<file path="src/rtl/instruction_fetch_unit.sv">
// Instruction fetch stage: PC, IMEM word addressing and the IF/ID register.
// Optional perf counters are enabled with `define FETCH_PERF_CNT_EN.
module instruction_fetch_unit #(
  parameter logic [31:0] RESET_PC   = 32'h0000_0000,
  parameter int          IMEM_DEPTH = 128,
  parameter logic [31:0] NOP_WORD   = 32'h0000_0000
) (
  input  logic        clk,
  input  logic        reset,
  input  logic        Stall,
  input  logic        BranchTaken,
  input  logic [31:0] BranchTarget,
  output logic [31:0] ImemAddress,
  input  logic [31:0] ImemInstruction,
  output logic [31:0] PC,
  output logic [31:0] IF_ID_Instr,
  output logic [31:0] IF_ID_PCPlus4,
  output logic        IF_ID_Valid,
  output logic        FetchFault,
  output logic [31:0] FetchCount,
  output logic [31:0] StallCount
);

  localparam logic [29:0] DEPTH_W = 30'(IMEM_DEPTH);

  logic [31:0] pc_plus4;
  logic        in_range;

  assign ImemAddress = {2'b00, PC[31:2]};
  assign pc_plus4    = PC + 32'd4;
  assign in_range    = PC[31:2] < DEPTH_W;

  always_ff @(posedge clk) begin
    if (reset) begin
      PC            <= RESET_PC;
      IF_ID_Instr   <= NOP_WORD;
      IF_ID_PCPlus4 <= 32'h0;
      IF_ID_Valid   <= 1'b0;
      FetchFault    <= 1'b0;
    end else if (BranchTaken) begin
      // wrong-path word is dropped; misaligned targets are forced aligned
      PC          <= BranchTarget & ~32'h3;
      IF_ID_Instr <= NOP_WORD;
      IF_ID_Valid <= 1'b0;
      if (|BranchTarget[1:0])
        FetchFault <= 1'b1;
    end else if (!Stall) begin
      PC            <= pc_plus4;
      IF_ID_PCPlus4 <= pc_plus4;
      if (in_range) begin
        IF_ID_Instr <= ImemInstruction;
        IF_ID_Valid <= 1'b1;
      end else begin
        IF_ID_Instr <= NOP_WORD;
        IF_ID_Valid <= 1'b0;
        FetchFault  <= 1'b1;
      end
    end
  end

`ifdef FETCH_PERF_CNT_EN
  logic fetch_load;
  logic stall_hold;

  assign fetch_load = !BranchTaken && !Stall && in_range;
  assign stall_hold = !BranchTaken && Stall;

  always_ff @(posedge clk) begin
    if (reset) begin
      FetchCount <= 32'h0;
      StallCount <= 32'h0;
    end else begin
      if (fetch_load)
        FetchCount <= FetchCount + 32'd1;
      if (stall_hold)
        StallCount <= StallCount + 32'd1;
    end
  end
`else
  assign FetchCount = 32'h0;
  assign StallCount = 32'h0;
`endif

endmodule

</file>
<file path="config.mk">
export PLATFORM = asap7
export DESIGN_NAME = instruction_fetch_unit
export DESIGN_NICKNAME = d
export VERILOG_FILES = /design/src/rtl/instruction_fetch_unit.sv
export SDC_FILE = /design/constraint.sdc
export NUM_CORES = 1
export LEC_CHECK = 0
export BUFFER_PORTS_ARGS = -buffer_cell BUFx2_ASAP7_75t_R
export CORE_MARGIN = 3
export CORE_UTILIZATION = 43
export CORNER = WC
export CTS_CLUSTER_DIAMETER = 30
export DETAILED_ROUTE_END_ITERATION = 6
export PLACE_DENSITY = 0.73
export SYNTH_ARGS = -nofsm -noshare
export SYNTH_HDL_FRONTEND = slang
export SYNTH_SLANG_ARGS = --single-unit
</file>
<file path="constraint.sdc">
# times in ps, capacitances in fF
create_clock -name clk -period 1210 [get_ports clk]
set_input_delay 60.5 -clock clk [delete_from_list [all_inputs] [get_ports clk]]
set_output_delay 60.5 -clock clk [all_outputs]
set_load 0.5 [all_outputs]
</file>
Word-level counts from Yosys, hierarchy flattened

Cells that the tools add are included.

Register bits after elaboration: 98
Input bits: 68
Output and inout bits: 194
Word-level logic and storage cells: 25

Add/subtract/negate cells: 1
$lt $le $gt $ge: 1
Equal/unequal tests: 3
Multiplexer cells: 8
Bitwise operators: 2
Reduce and logical (&&, ||, !) cells: 4

Operator list:

| cell                                                                  | number |
|---|---|
| 32-bit two-way mux                                                    | 3 |
| 32-bit by 3-bit adder with 32-bit output, second input constant       | 1 |
| 30-bit by 8-bit < comparator with 1-bit output, second input constant | 1 |
| 1-bit two-way mux                                                     | 5 |
| 2-bit by 1-bit != test with 1-bit output, second input constant       | 2 |
| 2-bit OR reduction                                                    | 2 |
| 3-bit AND reduction                                                   | 1 |
| 2-bit != test, second input constant                                  | 1 |
| 1-bit NOT                                                             | 2 |
| 2-bit AND reduction                                                   | 1 |

Depth between registers and ports, before layout

Gate-level depths: netlist (run 1).

Word-level depth: 4
Mapped depth: 9
Gate-level depth less buffers: 5

Worst setup path before layout (run 1)

No wires, ideal clock.

Path kind: flip-flop to flip-flop
From: register PC[2]
To: register IF_ID_PCPlus4[25]
Library setup time: 29.9 ps
Arrival time: 442.8 ps
Data required time: 1,180.1 ps
Setup slack: 737.3 ps
Cell stages (with the launch flop): 9
Path buffers: 3
Clock period less this slack: 472.7 ps
Cell sequence: DFFHQNx1 BUFx6f OR4x1 BUFx6f OR4x2 BUFx6f OR4x1 AO221x1 OAI21x1

Cells in the longest elaborated chain, start to end: 1

Ends and longest elaborated chain:

| item                                     | RTL line | source |
|---|---|---|
| start: declaration                       | 15       | `output logic [31:0] PC,` |
| start signal: assignment                 | 42       | `PC <= BranchTarget & ~32'h3;` |
| start signal: assignment                 | 48       | `PC <= pc_plus4;` |
| 32-bit by 3-bit adder with 32-bit output | 30       | `assign pc_plus4 = PC + 32'd4;` |
| end signal: assignment                   | 49       | `IF_ID_PCPlus4 <= pc_plus4;` |
| end: declaration                         | 17       | `output logic [31:0] IF_ID_PCPlus4,` |

Every way passes these cells.
A chain may end at the register's enable or synchronous reset.

Worst setup path after layout (run 1)

From: register PC[2]
To: register PC[22]

Cells in the longest elaborated chain, start to end: 3

Ends and longest elaborated chain:

| item                                     | RTL line | source |
|---|---|---|
| 32-bit by 3-bit adder with 32-bit output | 30       |  |
| 32-bit two-way mux                       | 47       | `end else if (!Stall) begin` |
| 32-bit two-way mux                       | 40       | `end else if (BranchTaken) begin` |

Every way passes these cells. The select of a mux whose other input is x is not followed.

==> metrics.md, run 1 <==
| Metric | Value |
|---|---|
| Post-synthesis sequential area ratio | 34.7% |
| Actual slew at the worst max-slew pin | around 240 ps |
| Wirelength, routed | roughly 2.4 mm |
| TritonCTS clock tree | built |
| Util after Layout | roughly 51% |
| First-pass GRT wire length | 3.42 mm |
| Final ANT Viol Nets | 0 |
| Num rows | 49 |
| Min-delay src | BranchTarget[2] |
| Startpoint types | flop |
| Period minus WS final | roughly 540 ps |
| Crit-path slowest cell | DFFHQNx1 |
| Largest net degree at the start of global routing | 43 |
| Worst EP required | 1279 ps |
| Area Overhead vs Synth | 14.4% |
| Total congestion overflow | 0 |
| R2r startpoint | PC[2] |
| Top cells by area, synth | DFFHQNx1 (35%), BUFx2 (14%), AND3x1 (6.8%), OA21x2 (5.7%), INVx1 (5.5%) |
| Status | finished, final reports clean |
| WP data arrival | between 600 and 700 ps |
| Post-CTS Setup Inserts | 0 |
| Path type of the worst setup path | reg -> reg |
| VDD IR max | about 0.6 mV |
| Setup_tns | 0 ps |
| Yosys top cell by area | DFFHQNx1 |
| Psw | 0.0400 mW |
| Int Power | about 0.11 mW |
| Final period util | between 40 and 50% |
| Layout Nets | approximately 900 |
| I/O pin count | between 200 and 300 |
| CTS sink cnt | 94 |
| Reg2reg path depth | 5 |
| Sequential power share | about 50% |
| WL per Instance | approximately 2.6 µm |
| Synth top area share | 34.7% |
| Lkg Pwr | 1200 nW |
| Fillers | 1,010 |
| Clk pin slew, worst setup/hold paths | between 40 and 50 ps |
| CTS buffer count | 9 |
| Global Route Usage Sum | 7.22% |
| Crit Path Max Fanout | 13 |
| Die W | between 15 and 20 µm |
| Clock root buffer | BUFx4 |
| Hold Path Class | in -> reg |
| RD Place Congestion | ~0.54 |
| Comb pwr share | between 10% and 20% |
| Vias in the first global route | 5,548 |
| RSZ-0062 raised after global routing | no |
| Hold EP | PC[2] |
| Max Cap Viol | 0 |
| Slowest stage delay, CP | roughly 120 ps |
| Layout cell share with drive strength beyond 1 | 42.0% |
| Final non-filler cell total | ~940 |
| Initial core utilization | between 40% and 50% |
| Crit-path cells | OR4x1 > OR4x2 > OR4x1 > AO221x1 > AOI21x1 |
| Yosys reg bits | 94 |
| Final hold violation count | 0 |
| Die height | slightly below 20 µm |
| Dpl cells | 912 |
| Via Count | between 6,000 and 7,000 |
| Commonest non-fill, non-tap cells in the layout | BUFx2 (207), INVx1 (97), DFFHQNx1 (94) |
| Final setup violation count | 0 |
| Clock Latency Late Sink | about 98 ps |
| CTS max path bufs | 2 |
| Synth warn | 1 |
| R2r setup slk | roughly 670 ps |
| Clock share of power | between 30 and 40% |
| Vias/cell | about 6.5 |
| DR pass1 iterations | 4 |
| Synth cell types | 34 |
| Post-DP HPWL | 1.93 mm |
| Critical path endpoint category | flop |
| Synth Instances | between 700 and 800 |
| Clock skew | around 7.8 ps |
| Power per standard cell area | 1670 nW/µm² |
| Highest Clock Rate | between 1500 and 2000 MHz |
| Inserted Diodes | 0 |
| Post-synth design cell area | around 79 µm² |
| Worst hold path cell count | 2 |
| Final max-slew violation count | 0 |
| Mapped Avg Cell Area | around 0.11 µm² |
| Slew HR | roughly a quarter |
| Residual DRC | 0 |
| Port Buffers | between 150 and 200 |
| Die area | between 300 and 400 µm² |
| Worst reg2reg endpoint | PC[22] |
| Htree depth | 3 |
| Core Footprint | between 150 and 200 µm² |
| Most common cell after layout, fill and taps aside | BUFx2 |
| Switching part of the total power | a little over a quarter |
| CP most frequent cell | OR4x1 |
| DR iter-0 viols | 160 |
[power groups by stage]
| stage | registers [mW] | clock network, mW | logic [mW] |
|---|---|---|---|
| global placement | 0.0807 | 0 | 0.0241 |
| detailed placement | 0.0807 | 0 | 0.0242 |
| global route | 0.0778 | 0.0517 | 0.0267 |
| CTS | 0.0776 | 0.0494 | 0.0248 |
| finish | 0.0777 | 0.0488 | 0.0247 |
| floorplan | 0.0798 | 0 | 0.0211 |
[repair_timing]
action / in CTS / in global routing
hold buffers: 11 / 0
gates resized for setup: 0 / 0
endpoints found under the hold margin: 11 / 0
setup endpoints to repair: 0 / 0
[how the worst max path moves through the flow]
| stage | start | slack [ps] | end | cells past startpoint |
|---|---|---|---|---|
| after floorplan | PC[2] | 737 | IF_ID_PCPlus4[25] | 8 |
| after global placement | BranchTaken | 629 | PC[20] | 6 |
| after detailed placement | BranchTaken | 627 | PC[20] | 6 |
| after CTS | PC[2] | 674 | PC[22] | 5 |
| after global routing | PC[2] | 662 | PC[22] | 5 |
| final | PC[2] | 671 | PC[22] | 5 |
[per-layer routing]
metal / vias up / track usage, % / wire (µm)
M7: - / 0 / 0
M4: 145 / 5.92 / 416
M6: 0 / 0 / 0
M1: 2392 / - / -
M3: 493 / 11.5 / 892
M5: 0 / 4.44 / 251
M2: 3115 / 14.3 / 841
[layout make-up]
class,instances,area [µm²],area share [%]
clock buffer,14,1.87,2.07
clock inverter,2,0.219,0.242
inverter,101,4.48,4.95
multi-input combinational,353,35.4,39.1
sequential,94,27.4,30.3
tap,98,2.86,3.16
tie,70,3.06,3.39
timing repair buffer,207,15.1,16.7
[state kept, by name, summed over array words and instances (netlist names)]
name / cells
IF_ID_Valid: 1
IF_ID_Instr: 32
PC: 30
IF_ID_PCPlus4: 30
FetchFault: 1
[synth_stat cells, drive strengths merged]
cell and count:
BUF 157, INV 101, DFFHQN 94, AND3 61, AND2 47, OA21 44, AO21 25, OR3 23
OAI21 22, OR4 21, NAND2 19, AOI21 17, NOR2 13, AO32 10, OA211 10, XNOR2 9
AND4 8, OR2 7, AO221 5, AO22 4, OR5 3, AND5 2, NOR3 2, NAND3 1
TIELO 1
[logic make-up (layout without fill, tap and decap cells)]
logic type      count (synthesis)  after routing  synth area share [%]
buf+inv                       258            324                  20.5
simple gates                  207            207                  24.2
compound gates                137            137                  18.7
flops                          94             94                  34.7
other cells                     1             70                0.0554
xor+xnor                        9              9                  1.85
[through the flow]
stage          hold WS, ps  power (mW)  setup slack [ps]  cell area, µm²
6_report              10.4       0.151               671            90.4
5_1_grt               2.66       0.156               662            90.4
4_1_cts               6.15       0.152               674            90.4
3_5_place_dp          77.7       0.105               627            87.5
3_3_place_gp          78.3       0.105               629            87.5
2_1_floorplan         72.7       0.101               737            82.0
[worst max-delay path, delay by kind of cell, from the launching register on]
kind / cells / cell delay, ps
AO/OA/AOI/OAI: 2 / 82
AND/OR/NAND/NOR: 3 / 306
flip-flops: 1 / 121
No activity file was read; power rests on OpenSTA's default activity.
==> run 2, diff against run 1 <==
--- a/config.mk
+++ b/config.mk
@@ -5,13 +5,14 @@
 export SDC_FILE = /design/constraint.sdc
 export NUM_CORES = 1
 export LEC_CHECK = 0
+export ABC_AREA = 1
 export BUFFER_PORTS_ARGS = -buffer_cell BUFx2_ASAP7_75t_R
 export CORE_MARGIN = 3
 export CORE_UTILIZATION = 43
 export CORNER = WC
 export CTS_CLUSTER_DIAMETER = 30
 export DETAILED_ROUTE_END_ITERATION = 6
-export PLACE_DENSITY = 0.73
+export PLACE_DENSITY = 0.71
 export SYNTH_ARGS = -nofsm -noshare
 export SYNTH_HDL_FRONTEND = slang
 export SYNTH_SLANG_ARGS = --single-unit
==> constraint.sdc (replaced) <==
# times in ps, capacitances in fF
create_clock -name clk -period 550 [get_ports clk]
set_input_delay 27.5 -clock clk [delete_from_list [all_inputs] [get_ports clk]]
set_output_delay 27.5 -clock clk [all_outputs]
set_load 0.5 [all_outputs]
==> run 2 against run 1 <==
Power up 130%. Design area up 23%. Worst setup slack worse by 570 ps. Critical path type unchanged. Largest cell class unchanged. Clock power up 120%. Routed wire length up 8.7%. Global-route usage up 0.23 points. Synthesized cell count up 5.5%. Maximum frequency up 21%. Final cell count up 20%. Critical path depth up 2. Die area up 9.0%. Area after synthesis up 13%.
==> metrics.md, run 2 <==
| Metric | Value |
|---|---|
| Synth top area share | 30.7% (-4.0 points) |
| Max Cap Viol | 0 (unchanged) |
| Post-synth design cell area | 89.3 µm² (+13%) |
| RD Place Congestion | 0.563 (+3.4%) |
| Total congestion overflow | 0 (unchanged) |
| Largest register by flop count | IF_ID_Instr |
| DR iter-0 viols | 151 (-5.6%) |
| Vias/cell | 6.09 (-6.9%) |
| Residual DRC | 0 (unchanged) |
| Lkg Pwr | 1300 nW (+8.2%) |
| Wirelength, routed | 2.61 mm (+8.7%) |
| Post-synthesis compound-gate area fraction | 24.4% (+5.6 points) |
| Post-synthesis sequential area ratio | 30.7% (-4.0 points) |
| Placed inst area | 99.3 µm² (+13%) |
| Biggest regs | IF_ID_Instr (32), IF_ID_PCPlus4 (30), PC (30) |
| I/O pin count | 262 (unchanged) |
| Ys flop type | DFFHQNx1 |
| VDD IR max | 1.17 mV (+100%) |
| Routed M2 length | 889 µm (+5.7%) |
| Global Route Usage Sum | 7.45% (+0.23 points) |
| Largest net degree at the start of global routing | 54 (+26%) |
| Most common cell after layout, fill and taps aside | BUFx2 |
| Ranking of synthesized cells by instance count | BUFx2 (126), AOI21x1 (99), DFFHQNx1 (94) |
| TritonCTS clock tree | built |
| CTS max path bufs | 2 (unchanged) |
| Min-delay src | Stall |
| Port Buffers | 191 (unchanged) |
| Util after Layout | 55.2% (+4.6 points) |
| Final max-slew violation count | 0 (unchanged) |
| Synth cell types | 31 (-8.8%) |
| Cell family with most CP delay | simple AND/OR/NAND/NOR gates |
| Area Overhead vs Synth | 24.5% |
| Max Used Layer | M5 |
| Clock root buffer | BUFx4 |
| Post-synth ARST share | 0% (unchanged) |
| Yosys top cell by area | DFFHQNx1 |
| Final instance area | 111 µm² (+23%) |
| Worst EP required | 642 ps (-637 ps) |
| Status | finished, final reports clean |
| Buf+Inv Stages, Crit Path | 1 (+1) |
| Highest Clock Rate | 2240 MHz (+21%) |
| Commonest non-fill, non-tap cells in the layout | BUFx2 (326), AOI21x1 (99), DFFHQNx1 (94) |
| Synth Instances | 745 (+5.5%) |
| Core Footprint | 202 µm² (+13%) |
| Period minus WS final | 446 ps (-92.9 ps) |
| WL M4 | 402 µm (-3.4%) |
| Power per standard cell area | 3160 nW/µm² (+89%) |
| Final non-filler cell total | 1,129 (+20%) |
| Path type of the worst setup path | reg -> reg |
| Die area | 417 µm² (+9.0%) |
| RSZ-0062 raised after global routing | no |
| Final period util | 81.1% (+37 points) |
| Setup crit start | PC[18] |
| XOR/XNOR Fraction of Synth Area | 0.375% (-1.5 points) |
| CTS buffer count | 9 (unchanged) |
| Post-DP HPWL | 2.08 mm (+7.6%) |
| Slew HR | 33.5% (+7.4 points) |
| Hold Path Class | in -> reg |
| Crit-path slowest cell | DFFHQNx1 |
| Crit-path cells | NAND2x1 > NOR3x1 > NAND2x2 > NOR3x2 > BUFx5 > NAND3x1 > AOI21x1 |
| Slowest stage delay, CP | 125 ps (+3 ps) |
| Critical path endpoint category | flop |
| Final setup violation count | 0 (unchanged) |
| Inserted Diodes | 0 (unchanged) |
| M3 WL | 1.09 mm (+22%) |
| Clk pin slew, worst setup/hold paths | 46 ps (+5 ps) |
| CTS sink cnt | 94 (unchanged) |
| Clock skew | 9.81 ps (+2.03 ps) |
| Via Count | 6,877 (+12%) |
| Clock Latency Late Sink | 100 ps (+2 ps) |
| Dpl cells | 980 (+7.5%) |
| Num rows | 52 (+6.1%) |
| Crit Path Max Fanout | 12 (-1) |
| WP data arrival | 538 ps (-70 ps) |
| Final ANT Viol Nets | 0 (unchanged) |
| Simple-gate share of the synthesized area | 26.8% (+2.6 points) |
| Most common cell in the netlist | BUFx2 |
| Adder-cell share of the synthesized area | 0% (unchanged) |
| Setup ws final | 104 ps (-567 ps) |
| Dpl ws | 114 ps (-513 ps) |
| Setup_tns | 0 ps (unchanged) |
| Mapped Avg Cell Area | 0.120 µm² (+7.1%) |
| Actual slew at the worst max-slew pin | 213 ps (-23.6 ps) |
| Vias in the first global route | 6,691 (+21%) |
| Max FFs per register | 32 (unchanged) |
| Final hold violation count | 0 (unchanged) |
| First-pass GRT wire length | 3.86 mm (+13%) |
| Post-CTS Setup Inserts | 0 (unchanged) |
| Layout cell share with drive strength beyond 1 | 40.1% (-1.9 points) |
| Main combinational cell family by area after synthesis | simple AND/OR/NAND/NOR gates |
| R2r startpoint | PC[18] |
| DR pass1 iterations | 4 (unchanged) |
| Layout Nets | 1,089 (+20%) |
| WL per Instance | 2.31 µm (-9.6%) |
| Top cells by area, synth | DFFHQNx1 (31%), AOI21x1 (13%), BUFx2 (10%), NAND2x1 (9.1%), NAND3x1 (5.0%) |
| Synth warn | 1 (unchanged) |
| Die height | 20.4 µm (+4.4%) |
| Initial core utilization | 44.3% (+0.051 points) |
| Startpoint types | flop |
| Yosys reg bits | 94 (unchanged) |
| Htree depth | 3 (unchanged) |
| Die W | 20.4 µm (+4.4%) |
## run 2: path summary, 6_finish.rpt
path	endpoint	slack [ps]	cells past startpoint
hold / removal	IF_ID_Instr[21]	5	3
setup / recovery	IF_ID_Instr[20]	104	7
setup reg to reg	IF_ID_Instr[20]	104	7
hold reg to reg	IF_ID_Instr[15]	97	3
## run 2: what timing repair did
| item | in CTS | in global routing |
|---|---|---|
| setup endpoints to repair | 0 | 0 |
| hold endpoints to repair | 67 | 1 |
| resized for setup | 0 | 0 |
| hold buffers | 133 | 1 |
## run 2: cell families after synthesis
group,count (synthesis)
buffers and inverters,241
AND/OR/NAND/NOR,216
AO/OA/AOI/OAI,191
flip-flops,94
XOR/XNOR,2
other,1
## run 2: cell type report
cell class	count	area [µm²]
tie	70	3.06
timing repair buffer	335	24.8
clock inverter	4	0.642
tap	104	3.03
clock buffer	11	1.56
sequential	94	27.4
fill	1141	90.4
inverter	102	4.68
multi-input combinational	409	46.1
## run 2: per-stage QoR
step                hold slack (ps)  power, mW
floorplan                      37.0      0.229
global placement               65.3      0.239
detailed placement             66.0      0.240
CTS                         0.00214      0.353
global route                  0.160      0.364
finish                         5.00      0.352
## run 2: report_power, final
part | internal [mW] | total (mW) | switching, mW | leakage [nW]
combinational | 0.0341 | 0.0761 | 0.0410 | 1020
sequential | 0.164 | 0.170 | 0.00599 | 245
clock | 0.0475 | 0.106 | 0.0581 | 36.3
## run 2: worst register-to-register path: cells and delay by family, from the launching register on
kind	cells	stage delay, ps
DFF	1	125
and+or+nand+nor	5	210
buffers and inverters	1	86
AOI/OAI and AO/OA	1	22
## run 2: metal layers
layer | vias to the layer above | track usage [%]
M7 | - | 0
M6 | 0 | 0
M5 | 0 | 3.61
M4 | 144 | 5.18
M3 | 465 | 13.5
M2 | 3525 | 14.5
M1 | 2743 | -
==> run 3, diff against run 2 <==
==> constraint.sdc (replaced) <==
# times in ps, capacitances in fF
create_clock -name clk -period 450 [get_ports clk]
set_input_delay 22.5 -clock clk [delete_from_list [all_inputs] [get_ports clk]]
set_output_delay 22.5 -clock clk [all_outputs]
set_load 0.5 [all_outputs]
==> run 3 against run 2 <==
Combinational power is 26% higher. Clock-buffer cell count is 1 lower. Clock skew is 2.0 ps lower. Hold slack better by 0.62 ps. Utilization is 0.83 points higher. Maximum frequency is 5.0% higher. Flip-flop and latch count stayed put. Final cell count is 2.1% higher. Worst setup slack worse by 79 ps. Critical path type unchanged. Largest power group unchanged.
==> metrics.md, run 3 (synthesis results as in run 2) <==
| Metric | Value |
|---|---|
| Status | finished, final reports clean |
| Crit-path cells | NOR2x2 > NAND2x1 > NOR2x2 > NAND2x1 > AND2x2 > OAI21x1 > AOI21x1 > BUFx2 |
| Vias/cell | 6.02 (-1.2%) |
| Final setup violation count | 0 (unchanged) |
| CTS buffer count | 9 (unchanged) |
| DR iter-0 viols | 103 (-32%) |
| Crit path depth | 8 (+1) |
| M3 WL | 1.11 mm (+1.2%) |
| Actual slew at the worst max-slew pin | 213 ps (+0.255 ps) |
| Setup crit start | PC[2] |
| R2r setup slk | 25 ps (-79 ps) |
| Vias in the first global route | 6,569 (-1.8%) |
| Layout cell share with drive strength beyond 1 | 41.5% (+1.4 points) |
| First-pass GRT wire length | 3.79 mm (-2.0%) |
| Crit-path slowest cell | DFFHQNx1 |
| Clock skew | 7.82 ps (-1.99 ps) |
| Via Count | 6,937 (+0.87%) |
| Period minus WS final | 425 ps (-21.3 ps) |
| Final hold violation count | 0 (unchanged) |
| Die W | 20.4 µm (unchanged) |
| Wirelength, routed | 2.61 mm (unchanged) |
| Hold Path Class | in -> reg |
| Dpl ws | 52.0 ps (-62.0 ps) |
| Layout Nets | 1,112 (+2.1%) |
| Most common cell after layout, fill and taps aside | BUFx2 |
| Total congestion overflow | 0 (unchanged) |
| Htree depth | 3 (unchanged) |
| I/O pin count | 262 (unchanged) |
| Worst reg2reg endpoint | PC[10] |
| Die height | 20.4 µm (unchanged) |
| Power per standard cell area | 3810 nW/µm² (+21%) |
| Area Overhead vs Synth | 26.4% |
| WL per Instance | 2.27 µm (-2.1%) |
| RSZ-0062 raised after global routing | no |
| Buf+Inv Stages, Crit Path | 1 (unchanged) |
| Max Cap Viol | 0 (unchanged) |
| Biggest regs | IF_ID_Instr (32), IF_ID_PCPlus4 (30), PC (30) |
| CTS sink cnt | 94 (unchanged) |
| Inserted Diodes | 0 (unchanged) |
| Reg2reg path depth | 8 (+1) |
| Core Footprint | 202 µm² (unchanged) |
| Port Buffers | 191 (unchanged) |
| Path type of the worst setup path | reg -> reg |
| Lkg Pwr | 1330 nW (+1.7%) |
| Initial core utilization | 44.3% (unchanged) |
| Setup_tns | 0 ps (unchanged) |
| Final max-slew violation count | 0 (unchanged) |
| Startpoint types | flop |
| RD Place Congestion | 0.575 (+2.2%) |
| Fillers | 1,118 (-2.0%) |
| Commonest non-fill, non-tap cells in the layout | BUFx2 (350), AOI21x1 (99), DFFHQNx1 (94) |
| Clock root buffer | BUFx4 |
| Final ANT Viol Nets | 0 (unchanged) |
| Die area | 417 µm² (unchanged) |
| Crit Path Max Fanout | 5 (-7) |
| Critical path endpoint category | flop |
| Slowest stage delay, CP | 112 ps (-13 ps) |
| CTS max path bufs | 2 (unchanged) |
| Clock Latency Late Sink | 99 ps (about the same) |
| Slew HR | 33.4% (-0.080 points) |
| Setup ws final | 25.4 ps (-78.7 ps) |
| Highest Clock Rate | 2360 MHz (+5.0%) |
| Final period util | 94.4% (+13 points) |
| Cell family with most CP delay | simple AND/OR/NAND/NOR gates |
| Num rows | 52 (unchanged) |
| Post-DP HPWL | 2.08 mm (+0.14%) |
| DR pass1 iterations | 4 (unchanged) |
| Post-CTS Setup Inserts | 0 (unchanged) |
| Max FFs per register | 32 (unchanged) |
| Worst EP required | 528 ps (-114 ps) |
| Clk pin slew, worst setup/hold paths | 47 ps (about the same) |
| WP data arrival | 503 ps (-35 ps) |
| R2r startpoint | PC[2] |
| Routed M2 length | 869 µm (-2.2%) |
| Largest net degree at the start of global routing | 62 (+15%) |
| VDD IR max | 2.11 mV (+80%) |
| Global Route Usage Sum | 7.36% (-0.086 points) |
| Crit path capture | PC[10] |
| TritonCTS clock tree | built |
| WL M4 | 423 µm (+5.2%) |
| Largest register by flop count | IF_ID_Instr |
| Residual DRC | 0 (unchanged) |
[run 3: cell types whose count changed in the layout (fill, tap and decap cells not counted)]
cell / previous run / this run
BUFx2: 326 / 350
BUFx6f: 3 / 4
BUFx10: 1 / 0
BUFx3: 4 / 3
BUFx5: 1 / 0
INVx3: 3 / 4
INVx6: 1 / 2
[run 3: repair_timing]
item | 4_1_cts | 5_1_grt
endpoints found under the hold margin | 63 | 9
hold buffers | 144 | 9
gates resized for setup | 0 | 0
[run 3: area by class of cell]
class / instances / area [µm²] / share of cell area (%)
Tie cell: 70 / 3.06 / 2.71
Clock inverter: 6 / 0.831 / 0.736
Clock buffer: 10 / 1.36 / 1.20
Multi-Input combinational cell: 409 / 46.1 / 40.8
Timing Repair Buffer: 358 / 26.5 / 23.4
Inverter: 102 / 4.68 / 4.15
Tap cell: 104 / 3.03 / 2.69
Sequential cell: 94 / 27.4 / 24.3
[run 3: worst min path at each step]
| stage | endpoint | startpoint | slack [ps] | cells after the start |
|---|---|---|---|---|
| 2_1_floorplan | PC[29] | BranchTarget[29] | 32 | 2 |
| 3_3_place_gp | PC[2] | BranchTarget[2] | 61 | 3 |
| 3_5_place_dp | PC[4] | BranchTarget[4] | 61 | 3 |
| 4_1_cts | PC[6] | BranchTarget[6] | 0.1 | 5 |
| 5_1_grt | PC[7] | BranchTarget[7] | 0.2 | 5 |
| 6_report | PC[13] | BranchTarget[13] | 6 | 5 |
[run 3: metrics by stage]
| step | total power [mW] | cell area (µm²) | cells | util (%) | hold slack, ps |
|---|---|---|---|---|---|
| finish | 0.430 | 113 | 1153 | 56.0 | 5.62 |
| global route | 0.445 | 113 | 1153 | 56.0 | 0.195 |
| CTS | 0.431 | 112 | 1144 | 55.7 | 0.0968 |
| detailed placement | 0.293 | 99.6 | 984 | 49.4 | 61.3 |
| global placement | 0.293 | 99.6 | 984 | 49.4 | 60.8 |
| floorplan | 0.280 | 92.3 | 814 | - | 32.0 |
[run 3: where the power goes]
group          switching, mW  leakage (nW)  internal (mW)
clock                 0.0739          35.2         0.0530
sequential           0.00754           245          0.200
combinational         0.0505          1050         0.0440
total                  0.132          1330          0.297
[run 3: worst reg2reg max path, delay by kind of cell (launching register included)]
kind                   cells  stage delay, ps
AND/OR/NAND/NOR            5             211
flip-flops                 1             112
AO/OA/AOI/OAI              2              44
buffers and inverters      1              38
[run 3: metal layers]
layer	vias up	global-route usage [%]	share of wire, %
M2	3544	14.0	33
M7	-	0	0
M4	148	5.72	16
M5	0	3.32	8.2
M3	455	13.3	42
M6	0	0	0
M1	2790	-	-
